**config.mk**
```make
export PLATFORM = ihp-sg13g2
export DESIGN_NAME = pipe_scheduler_flat
export DESIGN_NICKNAME = d
export VERILOG_FILES = /design/src/rtl/pipe_scheduler_if.sv /design/src/rtl/pipe_scheduler.sv /design/src/flat_wrapper.sv
export SDC_FILE = /design/constraint.sdc
export NUM_CORES = 1
export LEC_CHECK = 0
export ABC_AREA = 1
export BUFFER_PORTS_ARGS = -buffer_cell sg13g2_buf_2
export CORE_MARGIN = 20
export CORE_UTILIZATION = 30
export DETAILED_ROUTE_END_ITERATION = 6
export PLACE_DENSITY = 0.46
export SYNTH_ARGS = -nofsm -noshare
export SYNTH_HDL_FRONTEND = slang
export SYNTH_SLANG_ARGS = --single-unit
```
**constraint.sdc**
```tcl
create_clock -name clk -period 2.6 [get_ports clk]
set_input_delay 0.13 -clock clk [delete_from_list [all_inputs] [get_ports clk]]
set_output_delay 0.13 -clock clk [all_outputs]
set_load 0.03 [all_outputs]
```
**src/rtl/pipe_scheduler_if.sv**
```systemverilog
`default_nettype none
// ============================================================================
//  Module   : pipe_scheduler_if
//  Brief    : Control/status bundle between the game front end and the
//             pipe scheduler (tick, button, collision, PRNG in; state,
//             pipe pool and score out).
//  Revision : 1.0 - initial release
// ============================================================================
interface pipe_scheduler_if #(
    parameter int NUM_PIPES = 3,
    parameter int SCORE_W   = 8
) ();
    logic                     tick;
    logic                     start_button;
    logic                     collided;
    logic [9:0]               rand_y;
    logic [1:0]               state;
    logic [NUM_PIPES-1:0]     pipe_active;
    logic [10*NUM_PIPES-1:0]  pipe_x;
    logic [10*NUM_PIPES-1:0]  pipe_y;
    logic [SCORE_W-1:0]       score;
    logic                     score_pulse;

    modport master (
        output tick, start_button, collided, rand_y,
        input  state, pipe_active, pipe_x, pipe_y, score, score_pulse
    );

    modport slave (
        input  tick, start_button, collided, rand_y,
        output state, pipe_active, pipe_x, pipe_y, score, score_pulse
    );
endinterface
`default_nettype wire

```
**src/rtl/pipe_scheduler.sv**
```systemverilog
`default_nettype none
// ============================================================================
//  Module   : pipe_scheduler
//  Brief    : Play/game-over sequencer owning a pool of obstacle pipe slots.
//             Spawns, advances, retires and scores pipes on each frame tick.
//  Revision : 1.0 - initial release
// ============================================================================
module pipe_scheduler #(
    parameter int NUM_PIPES      = 3,
    parameter int PIPE_SPEED     = 4,
    parameter int SPAWN_INTERVAL = 60,
    parameter int PIPE_X_START   = 640,
    parameter int PIPE_WIDTH     = 40,
    parameter int BIRD_X         = 100,
    parameter int PIPE_GAP       = 100,
    parameter int SCORE_W        = 8
) (
    input  logic              clk,
    input  logic              reset,
    pipe_scheduler_if.slave   bus
);

    localparam int CNT_W = (SPAWN_INTERVAL > 1) ? $clog2(SPAWN_INTERVAL) : 1;

    localparam logic [1:0] c_st_idle = 2'b00;
    localparam logic [1:0] c_st_play = 2'b01;
    localparam logic [1:0] c_st_over = 2'b10;

    localparam logic [9:0]         c_x_start = 10'(PIPE_X_START);
    localparam logic [9:0]         c_speed   = 10'(PIPE_SPEED);
    localparam logic [10:0]        c_width   = 11'(PIPE_WIDTH);
    localparam logic [10:0]        c_bird_x  = 11'(BIRD_X);
    localparam logic [9:0]         c_y_min   = 10'(PIPE_GAP);
    localparam logic [9:0]         c_y_max   = 10'(479 - PIPE_GAP);
    localparam logic [CNT_W-1:0]   c_reload  = CNT_W'(SPAWN_INTERVAL - 1);
    localparam logic [SCORE_W+3:0] c_score_max = {4'b0000, {SCORE_W{1'b1}}};

    logic [1:0]                  r_state;
    logic                        r_start_q;
    logic [NUM_PIPES-1:0]        r_active;
    logic [NUM_PIPES-1:0]        r_scored;
    logic [NUM_PIPES-1:0][9:0]   r_x;
    logic [NUM_PIPES-1:0][9:0]   r_y;
    logic [SCORE_W-1:0]          r_score;
    logic                        r_score_pulse;
    logic [CNT_W-1:0]            r_spawn_cnt;

    logic                        w_start_edge;
    logic [9:0]                  w_y_clamp;
    logic [NUM_PIPES-1:0]        w_active_nx;
    logic [NUM_PIPES-1:0]        w_scored_nx;
    logic [NUM_PIPES-1:0][9:0]   w_x_nx;
    logic [NUM_PIPES-1:0][9:0]   w_y_nx;
    logic [3:0]                  w_hits;
    logic                        w_spawned;
    logic [SCORE_W+3:0]          w_score_sum;
    logic [SCORE_W-1:0]          w_score_nx;

    assign w_start_edge = bus.start_button & ~r_start_q;

    assign w_y_clamp = (bus.rand_y < c_y_min) ? c_y_min :
                       (bus.rand_y > c_y_max) ? c_y_max : bus.rand_y;

    // Next-state of the pipe pool for one PLAY tick: move/retire, score, spawn.
    always_comb begin
        w_active_nx = r_active;
        w_scored_nx = r_scored;
        w_x_nx      = r_x;
        w_y_nx      = r_y;
        w_hits      = 4'd0;
        w_spawned   = 1'b0;

        for (int i = 0; i < NUM_PIPES; i++) begin
            if (r_active[i]) begin
                if (r_x[i] <= c_speed) begin
                    w_active_nx[i] = 1'b0;
                    w_scored_nx[i] = 1'b0;
                    w_x_nx[i]      = c_x_start;
                    w_y_nx[i]      = 10'd0;
                end else begin
                    w_x_nx[i] = r_x[i] - c_speed;
                    if (!r_scored[i] && (({1'b0, w_x_nx[i]} + c_width) < c_bird_x)) begin
                        w_scored_nx[i] = 1'b1;
                        w_hits         = w_hits + 4'd1;
                    end
                end
            end
        end

        // Only slots that were already free before this tick are eligible,
        // so a slot retired on this tick waits for the next one.
        if (r_spawn_cnt == '0) begin
            for (int i = 0; i < NUM_PIPES; i++) begin
                if (!r_active[i] && !w_spawned) begin
                    w_spawned      = 1'b1;
                    w_active_nx[i] = 1'b1;
                    w_scored_nx[i] = 1'b0;
                    w_x_nx[i]      = c_x_start;
                    w_y_nx[i]      = w_y_clamp;
                end
            end
        end

        w_score_sum = {4'b0000, r_score} + {{SCORE_W{1'b0}}, w_hits};
        w_score_nx  = (w_score_sum > c_score_max) ? {SCORE_W{1'b1}}
                                                  : w_score_sum[SCORE_W-1:0];
    end

    // Game state machine and registered pool/score update.
    always_ff @(posedge clk) begin
        if (reset) begin
            r_state       <= c_st_idle;
            r_start_q     <= 1'b1;
            r_active      <= '0;
            r_scored      <= '0;
            r_x           <= {NUM_PIPES{c_x_start}};
            r_y           <= '0;
            r_score       <= '0;
            r_score_pulse <= 1'b0;
            r_spawn_cnt   <= '0;
        end else begin
            r_start_q     <= bus.start_button;
            r_score_pulse <= 1'b0;
            case (r_state)
                c_st_idle: begin
                    if (w_start_edge) begin
                        r_state     <= c_st_play;
                        r_active    <= '0;
                        r_scored    <= '0;
                        r_x         <= {NUM_PIPES{c_x_start}};
                        r_y         <= '0;
                        r_score     <= '0;
                        r_spawn_cnt <= '0;
                    end
                end
                c_st_play: begin
                    // A collision discards any tick in the same cycle.
                    if (bus.collided) begin
                        r_state <= c_st_over;
                    end else if (bus.tick) begin
                        r_active      <= w_active_nx;
                        r_scored      <= w_scored_nx;
                        r_x           <= w_x_nx;
                        r_y           <= w_y_nx;
                        r_score       <= w_score_nx;
                        r_score_pulse <= (w_hits != 4'd0);
                        r_spawn_cnt   <= (r_spawn_cnt == '0) ? c_reload
                                                             : r_spawn_cnt - CNT_W'(1);
                    end
                end
                c_st_over: begin
                    if (w_start_edge) begin
                        r_state  <= c_st_idle;
                        r_active <= '0;
                        r_scored <= '0;
                        r_x      <= {NUM_PIPES{c_x_start}};
                        r_y      <= '0;
                    end
                end
                default: r_state <= c_st_idle;
            endcase
        end
    end

    assign bus.state       = r_state;
    assign bus.pipe_active = r_active;
    assign bus.pipe_x      = r_x;
    assign bus.pipe_y      = r_y;
    assign bus.score       = r_score;
    assign bus.score_pulse = r_score_pulse;

endmodule
`default_nettype wire

```
**src/flat_wrapper.sv**
```systemverilog
// flat-port wrapper written by rule: the top's interface ports become plain ports
module pipe_scheduler_flat 
#(
    parameter int NUM_PIPES      = 3,
    parameter int PIPE_SPEED     = 4,
    parameter int SPAWN_INTERVAL = 60,
    parameter int PIPE_X_START   = 640,
    parameter int PIPE_WIDTH     = 40,
    parameter int BIRD_X         = 100,
    parameter int PIPE_GAP       = 100,
    parameter int SCORE_W        = 8
)
  (clk, reset, bus_tick, bus_start_button, bus_collided, bus_rand_y, bus_state, bus_pipe_active, bus_pipe_x, bus_pipe_y, bus_score, bus_score_pulse);
  pipe_scheduler_if #(.NUM_PIPES(NUM_PIPES), .SCORE_W(SCORE_W)) bus_i ();
  input  logic clk;
  input  logic reset;
  input wire logic [$bits(bus_i.tick)-1:0] bus_tick;
  input wire logic [$bits(bus_i.start_button)-1:0] bus_start_button;
  input wire logic [$bits(bus_i.collided)-1:0] bus_collided;
  input wire logic [$bits(bus_i.rand_y)-1:0] bus_rand_y;
  output wire logic [$bits(bus_i.state)-1:0] bus_state;
  output wire logic [$bits(bus_i.pipe_active)-1:0] bus_pipe_active;
  output wire logic [$bits(bus_i.pipe_x)-1:0] bus_pipe_x;
  output wire logic [$bits(bus_i.pipe_y)-1:0] bus_pipe_y;
  output wire logic [$bits(bus_i.score)-1:0] bus_score;
  output wire logic [$bits(bus_i.score_pulse)-1:0] bus_score_pulse;
  assign bus_i.tick = bus_tick;
  assign bus_i.start_button = bus_start_button;
  assign bus_i.collided = bus_collided;
  assign bus_i.rand_y = bus_rand_y;
  assign bus_state = bus_i.state;
  assign bus_pipe_active = bus_i.pipe_active;
  assign bus_pipe_x = bus_i.pipe_x;
  assign bus_pipe_y = bus_i.pipe_y;
  assign bus_score = bus_i.score;
  assign bus_score_pulse = bus_i.score_pulse;
  pipe_scheduler #(.NUM_PIPES(NUM_PIPES), .PIPE_SPEED(PIPE_SPEED), .SPAWN_INTERVAL(SPAWN_INTERVAL), .PIPE_X_START(PIPE_X_START), .PIPE_WIDTH(PIPE_WIDTH), .BIRD_X(BIRD_X), .PIPE_GAP(PIPE_GAP), .SCORE_W(SCORE_W)) u_core (.clk(clk), .reset(reset), .bus(bus_i));
endmodule
```
==> results.yml, run 1 <==
sta:
  maxSlewViolCount: 0
  hold-worst-slack_ns: 0.0237
  clock.fmax_mhz: 470
  final-setup-viol-count: 0
  slew_headroom_pct: 83.0
  tns_ns: 0
  skew_ns: 0.00495
  worst_slew_pin_slew_ns: 0.426
  period_share_pct: 81.9
  rsz0062_at_grt: "no"
  finalCriticalPeriod_ns: 2.13
  drv_fanout: 1
  timing.final.hold_violations: 0
detailed_routing:
  viasPerCell: 5.08
  first_pass_iters: 4
  post-route-drc-count: 0
  wl_um: 16400
  wl_per_cell_um: 23.4
  drt_first_iter_violations: 133
  via_count: 3564
  ant_nets: 0
setup_path:
  cp_max_fo: 6
  critPathKind: "register to register"
  reg2reg_depth: 18
  cp_slowest_cell: "nand3_1"
  required_ns: 2.78
  cpMostUsedCell: "nand2_2"
  cp_cell_sequence: "nor2_2 > nand2_2 > inv_4 > nor2_2 > nand4_1 > nand2_1 > nand2_2 > nand2_2 > nand2b_2 > nand2_2 > nand3_1 > nand2_2 > nand3_1 > nor3_2 > nand3_1 > nand2_2 > nand2_2 > nand2_2"
  endpoint_kind: "register"
  critPathArrivalTime_ns: 2.31
  r2r_slack_ns: 0.47
  start_kind: "register"
  cpPeakStageDelay_ns: 0.33
floorplan:
  die-width_um: 199
  core_area_mm2: 0.0246
  num_tap_cells: 0
  num_rows: 41
  num_io_pins: 89
  die-area_mm2: 0.0398
  die_y_um: 199
  initial_utilization_pct: 31.0
global_routing:
  track_usage_pct: 5.74
  grt_pass1_wl_um: 25200
  overflow: 0
  antenna_found_initial: 0
  grt_max_degree: 17
  grt_pass1_vias: 3825
cells_and_area:
  syn_to_final_growth_pct: 29.3
  layout-drive-gt1-share_pct: 21.5
  diodes: 0
  fin_nets: 706
clocking:
  clock_path_buffers: 2
  cts_tree: "built"
  post-cts-setup-buffers: 0
  htree_levels: 4
  clk_latency_ns: 0.30
  cts_made_buffers: 17
  clock-root-buffer: "buf_8"
  cts.sinks: 84
  path_clk_slew_ns: 0.03
synth:
  synth.avg_cell_area_um2: 15.4
  synth_area_mm2: 0.00763
  ys_top_cells_by_area: "dfrbpq_1 (54%), nand2_1 (7.4%), o21ai_1 (6.1%)"
  synth_seq_cells: 84
  synth_top_area_cell: "dfrbpq_1"
  ys_seq_area_share_pct: 54.0
  ys_types: 32
  ys.flop_type: "dfrbpq_1"
  syn_inst: 494
  synth_top_area_share_pct: 54.0
  ys_warn_count: 1
placement:
  port_buffers: 88
  hpwl_um: 12900
  routabilityCongestion: 0.530
run_status:
  run_status: "complete, but fails checks"
  violations: "fanout limit"
hold_path:
  hold_depth: 3
  min_path_type: "input pin to register"
power:
  p_leak_nw: 961
  peakVddDrop_uv: 9030
  power.density_mw_per_mm2: 327
run:
  drv_cap: 0
[report_power, final]
part | switching (mW) | total (mW) | internal [mW]
Combinational | 0.0805 | 0.107 | 0.0267
Sequential | 0.00274 | 1.75 | 1.74
Clock | 0.431 | 1.37 | 0.935
[Yosys cell counts, drive strengths merged, types with 5 or more instances]
master  number
dfrbpq      84
xnor2        7
a21o         8
nor2        47
nor2b       12
nor3        16
a21oi       33
buf          9
nand2      106
o21ai       51
nand4        5
nand2b       6
inv         72
nand3       20
[worst max-delay path, delay by kind of cell (launching register included)]
kind / cells / cell delay, ns
flip-flops: 1 / 0.25
AND/OR/NAND/NOR: 17 / 1.74
buffers and inverters: 1 / 0.04
[routing by layer]
metal   vias to the layer above  wire length (um)  GRT usage, %
Metal3                       37              7410          9.45
Metal2                     1536              8870          14.0
Metal5                        -                14             0
Metal4                        4                90             0
Metal1                     1987                 -             -
[registers in the layout (all words and copies together) (netlist names), 2 cells and up]
register,flops
u_core.bus.pipe_x,30
u_core.bus.pipe_active,3
u_core.bus.state,2
u_core.bus.pipe_y,30
u_core.bus.score,8
u_core.r_spawn_cnt,6
u_core.r_scored,3
[cell families (layout without fill, tap and decap cells)]
group           count (synthesis)  in the layout  share of synthesized area [%]
compound gates                 98             98                           12.3
xor+xnor                        9              9                           1.71
buf+inv                        81            205                           6.83
flops                          84             84                           54.0
other cells                     1             84                         0.0952
simple gates                  221            221                           25.1
[cell usage in the layout (no fill, tap or decap), types with 16 or more instances in the layout]
master	instances
buf_16	16
tiehi	84
dfrbpq_1	84
a21oi_1	33
nand2_2	28
nand3_1	20
inv_1	78
nand2_1	78
buf_2	88
o21ai_1	51
nor2_1	40
[path summary, 6_finish.rpt]
check,to,start
max reg2reg,u_core.bus.score[5]$_SDFFE_PP0P_,u_core.bus.pipe_x[2]$_SDFFE_PP0P_
min,u_core.bus.state[1]$_SDFFE_PP0P_,bus_collided
max,u_core.bus.score[5]$_SDFFE_PP0P_,u_core.bus.pipe_x[2]$_SDFFE_PP0P_
min reg2reg,u_core.bus.pipe_y[9]$_SDFFE_PP0P_,u_core.bus.pipe_y[9]$_SDFFE_PP0P_
[final cells by class]
class / count / area [um^2]
tie cells: 84 / 610
clock inverters: 12 / 65.3
fillers: 1621 / 14800
clock buffers: 17 / 749
flip-flops and latches: 84 / 4120
inverters: 72 / 406
multi-input cells: 328 / 2980
repair buffers: 104 / 933
[metrics by stage]
step	setup WS (ns)	instances	power, mW	cell area [um^2]	utilization [%]
4_1_cts	0.431	701	3.26	9860	40.0
6_report	0.470	701	3.22	9860	40.0
3_3_place_gp	0.521	670	1.87	9010	36.6
2_1_floorplan	0.786	577	1.83	8230	-
3_5_place_dp	0.452	670	1.87	9010	36.6
5_1_grt	0.235	701	3.32	9860	40.0
[timing repair]
action / 4_1_cts / 5_1_grt
hold endpoints to repair: 3 / 0
resized for setup: 0 / 0
hold buffers: 2 / 0
Note: power is estimated with default switching activity, not from simulation.
==> run 2, diff against run 1 <==
==> constraint.sdc (replaced) <==
create_clock -name clk -period 2.2 [get_ports clk]
set_input_delay 0.11 -clock clk [delete_from_list [all_inputs] [get_ports clk]]
set_output_delay 0.11 -clock clk [all_outputs]
set_load 0.03 [all_outputs]
==> run 2 against run 1 <==
Net effect:
- the flow still finishes with violations (fanout limit)
- non-clock buffer count increased by 9
- power increased by 18%
- first-iteration DRC count unchanged
- worst setup slack got worse by 0.25 ns
- routed wire length increased by 0.85%
- clock-buffer cell count unchanged
- highest routed layer is now Metal4
==> results.yml, run 2 (synthesized netlist as in run 1, its figures left out) <==
run_status:
  run_status: "complete, but fails checks"
  violations: "fanout limit"
hold_path:
  min_path_type: "input pin to register"
  min_from: "bus_rand_y[7]"
  hold_path_end: "u_core.bus.pipe_y[17]$_SDFFE_PP0P_"
  hold_depth: 3
setup_path:
  critPathTopFamily: "simple AND/OR/NAND/NOR gates"
  cp_slowest_cell: "dfrbpq_1"
  critPathArrivalTime_ns: 2.16
  reg2reg_depth: 15
  cpPeakStageDelay_ns: 0.23
  critPathKind: "register to register"
  endpoint_kind: "register"
  r2r-end: "u_core.bus.score[0]$_SDFFE_PP0P_"
  start_kind: "register"
  required_ns: 2.38
  r2r_slack_ns: 0.22
  cp_cell_sequence: "inv_1 > nor4_2 > nand3_1 > inv_1 > nand3_1 > nand2_2 > nand3_1 > nand2_2 > nand3_1 > nor3_2 > nand3_1 > buf_1 > nand2_2 > nand2_2 > nand2_2"
  r2r-start: "u_core.bus.pipe_active[2]$_SDFFE_PP0P_"
  cp_max_fo: 6
  cp_num_buf_inv: 3
detailed_routing:
  ant_nets: 0
  wl_metal2_um: 8860
  wl_metal3_um: 7560
  via_count: 3582
  viasPerCell: 5.05
  wl_um: 16500
  wl_per_cell_um: 23.3
  drt_first_iter_violations: 133
  post-route-drc-count: 0
  first_pass_iters: 4
  dr_wl_metal4_um: 97
  dr.max_layer_used: "Metal4"
global_routing:
  grt_max_degree: 17
  grt_pass1_vias: 3844
  track_usage_pct: 5.72
  overflow: 0
  grt_pass1_wl_um: 25200
  antenna_found_initial: 0
sta:
  finalCriticalPeriod_ns: 1.98
  clock.fmax_mhz: 505
  final-setup-viol-count: 0
  fin_ws_ns: 0.220
  timing.final.hold_violations: 0
  rsz0062_at_grt: "no"
  skew_ns: 0.00411
  maxSlewViolCount: 0
  drv_fanout: 1
  period_share_pct: 90.0
  worst_slew_pin_slew_ns: 0.374
  slew_headroom_pct: 85.1
  tns_ns: 0
clocking:
  clock-root-buffer: "buf_8"
  cts_resized: 0
  path_clk_slew_ns: 0.03
  cts.sinks: 84
  clk_latency_ns: 0.30
  cts_tree: "built"
  htree_levels: 4
  cts_made_buffers: 17
  clock_path_buffers: 2
floorplan:
  num_rows: 41
  core_area_mm2: 0.0246
  die-width_um: 199
  die-area_mm2: 0.0398
  num_tap_cells: 0
  num_io_pins: 89
  die_y_um: 199
  initial_utilization_pct: 31.0
cells_and_area:
  layout.cells.non_filler: 710
  fin_nets: 715
  layout_commonest_cell: "buf_2"
  final_cell_mix: "buf_2 (88), dfrbpq_1 (84), tiehi (84)"
  layout-drive-gt1-share_pct: 21.4
  diodes: 0
  syn_to_final_growth_pct: 30.4
  fin_util_pct: 40.4
placement:
  dpl_worst_slack_ns: 0.149
  routabilityCongestion: 0.531
  hpwl_um: 13100
  port_buffers: 88
  dp.cells: 675
power:
  power.density_mw_per_mm2: 382
  p_leak_nw: 959
  peakVddDrop_uv: 19500
run:
  drv_cap: 0
run 2: cell type report:
cell class	count	area [um^2]
multi-input combinational	328	2980
tie	84	610
inverter	72	406
clock inverter	12	65.3
timing repair buffer	113	1010
clock buffer	17	749
sequential	84	4120
fill	1600	14700
run 2: timing repair:
action                                  4_1_cts  5_1_grt
endpoints found under the setup margin        0        6
hold buffers                                  3        0
endpoints found under the hold margin         5        0
setup buffers                                 0        3
run 2: worst max-delay path by stage:
stage | cells after the start | start | slack (ns) | endpoint
after global placement | 19 | u_core.bus.pipe_x[2]$_SDFFE_PP0P_ | 0.23 | u_core.bus.score[1]$_SDFFE_PP0P_
after CTS | 17 | u_core.bus.pipe_x[2]$_SDFFE_PP0P_ | 0.12 | u_core.bus.score[0]$_SDFFE_PP0P_
final | 15 | u_core.bus.pipe_active[2]$_SDFFE_PP0P_ | 0.22 | u_core.bus.score[0]$_SDFFE_PP0P_
after detailed placement | 19 | u_core.bus.pipe_x[2]$_SDFFE_PP0P_ | 0.15 | u_core.bus.score[0]$_SDFFE_PP0P_
after global routing | 15 | u_core.bus.pipe_active[2]$_SDFFE_PP0P_ | 0.04 | u_core.bus.score[1]$_SDFFE_PP0P_
after floorplan | 19 | u_core.bus.pipe_x[2]$_SDFFE_PP0P_ | 0.39 | u_core.bus.score[2]$_SDFFE_PP0P_
run 2: tightest hold or removal path, stage by stage:
cell and delay [ns]:
buf_2 0.08, nand4_1 0.05, o21ai_1 0.05
run 2: per-layer routing:
metal | vias to the layer above | track usage (%)
Metal5 | - | 0
Metal1 | 2002 | -
Metal4 | 0 | 0.0338
Metal2 | 1557 | 13.4
Metal3 | 23 | 9.80
run 2: power breakdown:
| part | total (mW) | switching [mW] | internal, mW |
|---|---|---|---|
| sequential | 2.06 | 0.00284 | 2.06 |
| combinational | 0.127 | 0.0942 | 0.0330 |
| clock | 1.61 | 0.506 | 1.10 |
| total | 3.80 | 0.603 | 3.20 |
run 2: through the flow:
| step | hold slack [ns] | area, um^2 | total power, mW |
|---|---|---|---|
| 2_1_floorplan | 0.213 | 8230 | 2.16 |
| 3_3_place_gp | 0.265 | 9050 | 2.21 |
| 3_5_place_dp | 0.267 | 9050 | 2.21 |
| 4_1_cts | 0.0179 | 9910 | 3.85 |
| 5_1_grt | 0.0183 | 9940 | 3.92 |
| 6_report | 0.0424 | 9940 | 3.80 |
==> run 3, diff against run 2 <==
--- a/config.mk
+++ b/config.mk
@@ -5,12 +5,11 @@
 export SDC_FILE = /design/constraint.sdc
 export NUM_CORES = 1
 export LEC_CHECK = 0
-export ABC_AREA = 1
 export BUFFER_PORTS_ARGS = -buffer_cell sg13g2_buf_2
 export CORE_MARGIN = 20
 export CORE_UTILIZATION = 30
 export DETAILED_ROUTE_END_ITERATION = 6
-export PLACE_DENSITY = 0.46
+export PLACE_DENSITY = 0.47
 export SYNTH_ARGS = -nofsm -noshare
 export SYNTH_HDL_FRONTEND = slang
 export SYNTH_SLANG_ARGS = --single-unit
==> constraint.sdc (replaced) <==
create_clock -name clk -period 1.75 [get_ports clk]
set_input_delay 0.0875 -clock clk [delete_from_list [all_inputs] [get_ports clk]]
set_output_delay 0.0875 -clock clk [all_outputs]
set_load 0.03 [all_outputs]
==> run 3 against run 2 <==
Net effect:
- the run still ends with fanout limit unresolved
- sequential power is 26% higher
- clock-buffer cell count stayed put
- combinational power rose by 27%
- via count increased by 7.6%
- sequential share of layout area shrank 0.73 points
- clock skew decreased by 0.00057 ns
- hold slack got worse by 0.0016 ns
- clock power rose by 27%
- worst setup slack worse by 0.066 ns
- largest cell class unchanged
- highest routed layer is now Metal5
==> results.yml, run 3 <==
run_status:
  run_status: "complete, but fails checks"
  violations: "fanout limit"
detailed_routing:
  wl_um: 18200
  wl_per_cell_um: 26.4
  drt_first_iter_violations: 150
  via_count: 3856
  first_pass_iters: 4
  viasPerCell: 5.59
  dr_wl_metal4_um: 247
  wl_metal2_um: 9490
  post-route-drc-count: 0
  ant_nets: 0
  wl_metal3_um: 8460
setup_path:
  start_kind: "register"
  endpoint_kind: "register"
  cp_max_fo: 8
  r2r-start: "u_core.bus.state[0]$_SDFFE_PP0P_"
  required_ns: 1.94
  r2r-end: "u_core.bus.pipe_y[18]$_SDFFE_PP0P_"
  reg2reg_depth: 7
  r2r_slack_ns: 0.15
  critPathKind: "register to register"
  critPathArrivalTime_ns: 1.78
sta:
  maxSlewViolCount: 0
  tns_ns: 0
  timing.final.hold_violations: 0
  drv_fanout: 1
  slew_headroom_pct: 84.0
  period_share_pct: 91.2
  final-setup-viol-count: 0
  rsz0062_at_grt: "no"
  finalCriticalPeriod_ns: 1.60
  hold-worst-slack_ns: 0.0407
  skew_ns: 0.00354
  worst_slew_pin_slew_ns: 0.402
  clock.fmax_mhz: 627
clocking:
  clk_latency_ns: 0.30
  htree_levels: 4
  clock-root-buffer: "buf_8"
  path_clk_slew_ns: 0.03
  cts_tree: "built"
  cts_resized: 0
  cts.sinks: 84
  cts_made_buffers: 17
  clock_path_buffers: 2
synth:
  syn_inst: 493
  synth_top_area_share_pct: 51.3
  ys_seq_area_share_pct: 51.3
  ys.flop_type: "dfrbpq_1"
  synth_area_mm2: 0.00801
  ys_top_cells_by_area: "dfrbpq_1 (51%), o21ai_1 (6.0%), nor2_1 (4.9%)"
  synth_seq_cells: 84
  ys_warn_count: 1
  ys_types: 35
  yosysMostFrequentCell: "dfrbpq_1"
  synthTopCellsByCount: "dfrbpq_1 (84), nor2_1 (54), o21ai_1 (53)"
  synth_top_area_cell: "dfrbpq_1"
  synth.avg_cell_area_um2: 16.3
placement:
  place_area_mm2: 0.00927
  port_buffers: 88
  hpwl_um: 14600
  routabilityCongestion: 0.535
global_routing:
  antenna_found_initial: 0
  grt_pass1_vias: 4049
  grtUsagemetal2_pct: 14.1
  overflow: 0
  globalRoutemetal3Util_pct: 10.2
  busiest_layer: "Metal2"
  grt_pass1_wl_um: 27900
  track_usage_pct: 6.00
  grt_util_metal4_pct: 0.117
  grt_max_degree: 17
hold_path:
  min_from: "bus_collided"
  hold_depth: 3
  min_path_type: "input pin to register"
  hold_path_end: "u_core.bus.state[0]$_SDFFE_PP0P_"
cells_and_area:
  diodes: 0
  final_area_mm2: 0.0101
  fill_cells: 1674
  layout-drive-gt1-share_pct: 17.4
  layout_commonest_cell: "buf_2"
  fin_nets: 695
  final_cell_mix: "buf_2 (90), dfrbpq_1 (84), tiehi (84)"
  fin_util_pct: 39.1
  syn_to_final_growth_pct: 26.3
  multiInputGateArea_mm2: 0.00340
  regArea_mm2: 0.00412
floorplan:
  num_io_pins: 89
  die_y_um: 203
  core_area_mm2: 0.0259
  die-area_mm2: 0.0414
  die-width_um: 203
  num_tap_cells: 0
  num_rows: 42
  initial_utilization_pct: 30.9
run:
  drv_cap: 0
power:
  p_leak_nw: 1030
  power.density_mw_per_mm2: 474
  peakVddDrop_uv: 7200
==> run 3: changes by cell type in the layout (fill, tap and decap cells not counted), sizes merged, moves of 7 or more <==
cell,before,now
nand2,106,46
inv,84,37
and2,1,18
a21o,8,22
a21oi,33,20
nand4,5,15
nor3,16,26
a22oi,4,12
nor2,47,54
==> run 3: what timing repair did <==
| item | in CTS | in global routing |
|---|---|---|
| setup buffers | 0 | 0 |
| hold endpoints to repair | 3 | 0 |
| endpoints found under the setup margin | 0 | 1 |
| hold buffers | 2 | 0 |
==> run 3: cells by family after synthesis <==
logic type                after synthesis  share of synthesized area (%)
and+or+nand+nor                       226                           25.8
AOI/OAI and AO/OA                     112                           14.3
DFF                                    84                           51.3
buffers and inverters                  58                           6.14
xor gates and xnor gates               10                           1.81
muxes                                   2                          0.453
other                                   1                         0.0906
==> run 3: how the worst max path moves through the flow <==
stage | slack (ns) | start | endpoint | depth (start not counted)
after detailed placement | 0.18 | u_core.bus.state[0]$_SDFFE_PP0P_ | u_core.bus.pipe_x[28]$_SDFFE_PP0P_ | 7
after CTS | 0.16 | u_core.bus.state[0]$_SDFFE_PP0P_ | u_core.bus.pipe_y[11]$_SDFFE_PP0P_ | 8
final | 0.15 | u_core.bus.state[0]$_SDFFE_PP0P_ | u_core.bus.pipe_y[18]$_SDFFE_PP0P_ | 7
after global placement | 0.24 | u_core.bus.state[0]$_SDFFE_PP0P_ | u_core.bus.pipe_y[18]$_SDFFE_PP0P_ | 7
after floorplan | 0.27 | u_core.bus.pipe_x[2]$_SDFFE_PP0P_ | u_core.bus.score[4]$_SDFFE_PP0P_ | 11
after global routing | 0.005 | u_core.bus.state[0]$_SDFFE_PP0P_ | u_core.bus.pipe_y[11]$_SDFFE_PP0P_ | 8
==> run 3: where the power goes <==
| part | switching [mW] | internal (mW) |
|---|---|---|
| Sequential | 0.00640 | 2.59 |
| Combinational | 0.115 | 0.0459 |
| Clock | 0.650 | 1.39 |
| Total | 0.771 | 4.02 |
==> run 3: per-layer routing <==
metal / part of all wire [%] / vias up
Metal1: - / 2074
Metal2: 52 / 1741
Metal4: 1.4 / 2
Metal5: 0.016 / -
Metal3: 46 / 39
==> run 3: cell type report <==
cell class	instances	area share [%]
Multi-Input combinational cell	350	33.6
Inverter	25	1.34
Clock buffer	17	7.40
Clock inverter	12	0.645
Timing Repair Buffer	118	10.3
Tie cell	84	6.02
Sequential cell	84	40.7
==> run 3: stage by stage <==
| step | instances | setup WS, ns | total power [mW] |
|---|---|---|---|
| 6_report | 690 | 0.155 | 4.80 |
| 5_1_grt | 690 | 0.00536 | 4.94 |
| 4_1_cts | 690 | 0.161 | 4.84 |
| 3_5_place_dp | 659 | 0.178 | 2.78 |
| 3_3_place_gp | 659 | 0.236 | 2.78 |
| 2_1_floorplan | 576 | 0.271 | 2.73 |
==> run 3: worst max-delay path, cell delays in order (launching register included) <==
cell      delay [ns]
dfrbpq_1        0.23
nor2b_2         0.24
a22oi_1         0.21
nand3b_1        0.17
or2_1           0.17
or2_1           0.21
nor3_1          0.15
a21o_1          0.10
